$ cat src/rtl/beat_stepper.sv
// Step sequencer clock: divides clk by a latched tempo period into step ticks,
// walks a step index around a bar, and supports pause, resume and restart.
module beat_stepper #(
    parameter int STEPS  = 16,
    parameter int STEP_W = 4
) (
    input  logic              clk,
    input  logic              resetn,
    input  logic [27:0]       period,
    input  logic              run,
    input  logic              restart,
    output logic              tick,
    output logic [STEP_W-1:0] step,
    output logic              bar_pulse,
    output logic              running
);

    typedef enum logic [1:0] {
        IDLE  = 2'd0,
        RUN   = 2'd1,
        PAUSE = 2'd2
    } state_t;

    state_t            state_q, state_d;
    logic [27:0]       cnt_q, cnt_d;
    logic [27:0]       period_q, period_d;
    logic [27:0]       period_clamped;
    logic [STEP_W-1:0] step_q, step_d;
    logic              tick_q, tick_d;
    logic              bar_q, bar_d;
    logic              running_q, running_d;
    logic              last_cnt;
    logic              last_step;

    // A period below 2 would make ticks collide, so it is floored at latch time.
    assign period_clamped = (period < 28'd2) ? 28'd2 : period;
    assign last_cnt       = (cnt_q == period_q - 28'd1);
    assign last_step      = (step_q == STEP_W'(STEPS - 1));

    always_comb begin
        state_d  = state_q;
        cnt_d    = cnt_q;
        period_d = period_q;
        step_d   = step_q;
        tick_d   = 1'b0;
        bar_d    = 1'b0;
        if (restart) begin
            state_d = IDLE;
            cnt_d   = '0;
            step_d  = '0;
        end else begin
            unique case (state_q)
                IDLE: begin
                    if (run) begin
                        state_d  = RUN;
                        period_d = period_clamped;
                        cnt_d    = '0;
                        step_d   = '0;
                        tick_d   = 1'b1;
                    end
                end
                // Resuming from PAUSE counts on the same edge, continuing the held cnt.
                RUN, PAUSE: begin
                    if (!run) begin
                        state_d = PAUSE;
                    end else begin
                        state_d = RUN;
                        if (last_cnt) begin
                            cnt_d    = '0;
                            tick_d   = 1'b1;
                            bar_d    = last_step;
                            step_d   = last_step ? '0 : step_q + STEP_W'(1);
                            period_d = period_clamped;
                        end else begin
                            cnt_d = cnt_q + 28'd1;
                        end
                    end
                end
                default: state_d = IDLE;
            endcase
        end
        running_d = (state_d == RUN);
    end

    always_ff @(posedge clk or negedge resetn) begin
        if (!resetn) begin
            state_q   <= IDLE;
            cnt_q     <= '0;
            period_q  <= 28'd2;
            step_q    <= '0;
            tick_q    <= 1'b0;
            bar_q     <= 1'b0;
            running_q <= 1'b0;
        end else begin
            state_q   <= state_d;
            cnt_q     <= cnt_d;
            period_q  <= period_d;
            step_q    <= step_d;
            tick_q    <= tick_d;
            bar_q     <= bar_d;
            running_q <= running_d;
        end
    end

    assign tick      = tick_q;
    assign step      = step_q;
    assign bar_pulse = bar_q;
    assign running   = running_q;

endmodule

$ cat config.mk
export PLATFORM = asap7
export DESIGN_NAME = beat_stepper
export DESIGN_NICKNAME = d
export VERILOG_FILES = /design/src/rtl/beat_stepper.sv
export SDC_FILE = /design/constraint.sdc
export NUM_CORES = 1
export LEC_CHECK = 0
export ABC_CLOCK_PERIOD_IN_PS = 840
export BUFFER_PORTS_ARGS = -buffer_cell BUFx2_ASAP7_75t_R
export CAP_MARGIN = 20
export CORE_MARGIN = 2
export CORE_UTILIZATION = 45
export CORNER = TC
export DETAILED_ROUTE_END_ITERATION = 6
export GPL_TIMING_DRIVEN = 0
export PLACE_DENSITY = 0.66
export SETUP_SLACK_MARGIN = 15.0
export SLEW_MARGIN = 20
export SYNTH_ARGS = -nofsm -noshare
export SYNTH_HDL_FRONTEND = slang
export SYNTH_SLANG_ARGS = --single-unit
$ cat constraint.sdc
# times in ps, capacitances in fF
create_clock -name clk -period 840 [get_ports clk]
set_input_delay 42 -clock clk [delete_from_list [all_inputs] [get_ports clk]]
set_output_delay 42 -clock clk [all_outputs]
set_load 3 [all_outputs]
==> impl_results.md <==
* Clock tree sinks at 64
* Die Ht at 15.9 µm
* CTS Buffer Depth at 2
* Netlist cell types at 35
* Clock-pin slew of the registers on the worst-case setup and hold paths at 24 ps
* P_sw at 0.0757 mW
* Setup violators final at 0
* Final Instance Count excl. Fillers at ~660
* Vias in the first global route at 4,305
* Clk pwr share at 0.293
* Ys async rst share at 1.00
* Worst hold slack at 5.37 ps
* Ratio of cells with drive above 1 in the final layout at 0.338
* Register-to-register setup slack at roughly 350 ps
* HP Start: run
* CTS H-tree depth at 3
* Post_cts resized at 0
* Pwr dens at 2870 nW/µm²
* Cells after Synth at 454
* CTS buffer count at 9
* Vias/cell at 7.09
* Endpoint class of the critical path: flop
* Power Internal at approximately 0.13 mW
* RSZ-0062 raised after global routing: no
* Die X at 15.9 µm
* Worst vdd ir at 1.08 mV
* Crit path launch type: flop
* Worst rel slew slack at 0.389
* Full die area at 252 µm²
* Most used DFF post-synth: DFFASRHQNx1
* Min-Delay Path Class: in2reg
* End of the worst hold path: state_q[1]$_DFF_PN0_
* Clk_skew at approximately 4.7 ps
* Yosys reg bits at 64
* Placed Instance Area at about 70 µm²
* Overflow left after global routing at 0
* First-pass GRT wire length at 2.14 mm
* Core area at 137 µm²
* TritonRoute pass-1 iters at 3
* Critical R2R Capture: period_q[1]$_DFFE_PN1P_
* Post-route cell area at ~73 µm²
* Gr usage total at 0.0668
* Mapped Area at approximately 63 µm²
* Status: completed
* Max-cap violation count at 0
* Synth Area per Inst at 0.140 µm²
* Crit path DAT at approximately 530 ps
* Crit path kind: reg2reg
* Total power at around 0.21 mW
* FMAX at 2050 MHz
* Initial Utilization at 0.464
* FF-to-FF Start: period_q[12]$_DFFE_PN0P_
* Seq pwr share at 0.414
* Root Buffer: BUFx4
* CP Max Fanout at 10
* CP Data Required Time at 886 ps
* Vias at 4,661
* Final period utilization at 0.580
* Worst Hold Depth at 3
* Remaining DRCs at 0
* Final setup TNS at 0 ps
* Final critical-path required period at roughly 490 ps
* WL/cell at 2.09 µm
* Dpl hpwl at 1.10 mm
* LEAKAGE at 50.8 nW
* Port bufs at 38
* Layout area overhead at 15.2%
* Initial detailed-routing violation count at 92
* Worst-Skew Late Latency at 63 ps
* Largest net degree at the start of global routing at between 60 and 70
* CTS tree: done
* Gate power share at 0.293
* Placed insts at between 600 and 700
* Syn. warnings at 1
* I/O pin count at 39
* Final hold viol count at 0
* Final Wtd Congestion at 0.605
* Nets@finish at 599
* Diode count at 0
* Net Sw Frac at 0.360
* Count of pins over their slew limit at 0
* Num rows at 43
* Post-route ant nets at 0
* Critical Path Start: period_q[12]$_DFFE_PN0P_
* Drt total wl at between 1 and 1.5 mm
* Register-to-Register Path Depth at 10
* Slew @ Worst Pin at 196 ps
* Sequential area share after synthesis at 0.383
layout by cell type, fill, tap and decap left out, types with 16 or more instances in the layout:
cell / count
BUFx2: 51
XNOR2x2: 30
OA21x2: 33
AND2x2: 22
OR3x1: 45
AND3x1: 32
OR4x1: 21
OR5x1: 17
INVx1: 48
NAND2x1: 21
DFFASRHQNx1: 64
TIEHIx1: 64
XOR2x2: 16
how the worst max path moves through the flow:
stage	end	slack (ps)	depth (start not counted)
2_1_floorplan	period_q[1]$_DFFE_PN1P_	397	10
3_3_place_gp	period_q[1]$_DFFE_PN1P_	358	10
3_5_place_dp	period_q[1]$_DFFE_PN1P_	356	10
4_1_cts	period_q[1]$_DFFE_PN1P_	356	10
5_1_grt	period_q[1]$_DFFE_PN1P_	341	10
6_report	period_q[1]$_DFFE_PN1P_	353	10
final cells by class:
| class | count | area, µm² |
|---|---|---|
| tie cells | 64 | 2.80 |
| inverters | 48 | 2.10 |
| repair buffers | 39 | 2.86 |
| flip-flops and latches | 64 | 24.3 |
| well taps | 86 | 2.51 |
| plain buffers | 20 | 1.75 |
| clock inverters | 4 | 0.350 |
| fillers | 731 | 63.6 |
| multi-input cells | 321 | 35.3 |
| clock buffers | 11 | 1.20 |
Yosys cell counts (4+ instances only):
library cell | n | area [µm²]
BUFx2 | 12 | 0.875
AO21x1 | 13 | 1.14
OA21x2 | 33 | 3.37
XNOR2x2 | 30 | 4.81
AND5x1 | 5 | 0.583
INVx1 | 48 | 2.10
OAI21x1 | 11 | 1.28
XOR2x2 | 16 | 2.57
BUFx3 | 4 | 0.350
AOI21x1 | 7 | 0.816
OR2x2 | 9 | 0.787
OR3x1 | 45 | 3.94
AND3x1 | 32 | 2.80
NOR2x1 | 6 | 0.525
OR5x1 | 17 | 1.98
NAND2x1 | 21 | 1.84
AND4x1 | 13 | 1.33
OR4x1 | 21 | 2.14
NAND3x1 | 5 | 0.802
AND2x2 | 22 | 1.92
DFFASRHQNx1 | 64 | 24.3
per-layer routing:
layer | vias up | wire, µm | share of wire | track usage
M4 | 26 | 129 | 0.094 | 0.0220
M5 | 0 | 27 | 0.020 | 0.0181
M3 | 255 | 689 | 0.50 | 0.140
M7 | - | 0 | 0 | 0
M6 | 0 | 0 | 0 | 0
M2 | 2611 | 524 | 0.38 | 0.144
M1 | 1769 | - | - | -
power by group through the flow:
| stage | combinational (mW) | sequential, mW | clock, mW |
|---|---|---|---|
| finish | 0.0616 | 0.0869 | 0.0615 |
| global route | 0.0644 | 0.0879 | 0.0653 |
| CTS | 0.0614 | 0.0869 | 0.0625 |
| detailed placement | 0.0612 | 0.0888 | 0 |
| global placement | 0.0604 | 0.0888 | 0 |
| floorplan | 0.0510 | 0.0860 | 0 |
registers in the layout, summed over array words and instances (netlist names):
signal / flops
period_q: 28
tick: 1
running: 1
step: 4
bar_pulse: 1
state_q: 1
cnt_q: 28
what timing repair did:
action	4_1_cts	5_1_grt
hold endpoints to repair	1	0
hold buffers	1	0
setup buffers	0	0
endpoints found under the setup margin	0	0
stage by stage:
step | util | setup slack, ps
2_1_floorplan | - | 397
3_3_place_gp | 0.523 | 358
4_1_cts | 0.535 | 356
3_5_place_dp | 0.523 | 356
6_report | 0.535 | 353
5_1_grt | 0.535 | 341
worst max-delay path, cell delays in order (launching register included):
cell	delay (ps)
DFFASRHQNx1	91
AND5x1	66
AND5x1	53
XOR2x2	30
OR5x1	45
OR5x1	45
OA31x2	31
BUFx3	28
BUFx2	33
OA21x2	31
AOI21x1	12
kinds of logic (layout without fill, tap and decap cells):
logic type	count (synthesis)	count (layout)	synth area share
simple gates	200	200	0.306
compound gates	75	75	0.134
buf+inv	68	122	0.0607
flops	64	64	0.383
xor+xnor	46	46	0.116
other cells	1	64	0.000690
(Power assumes the default switching activity.)
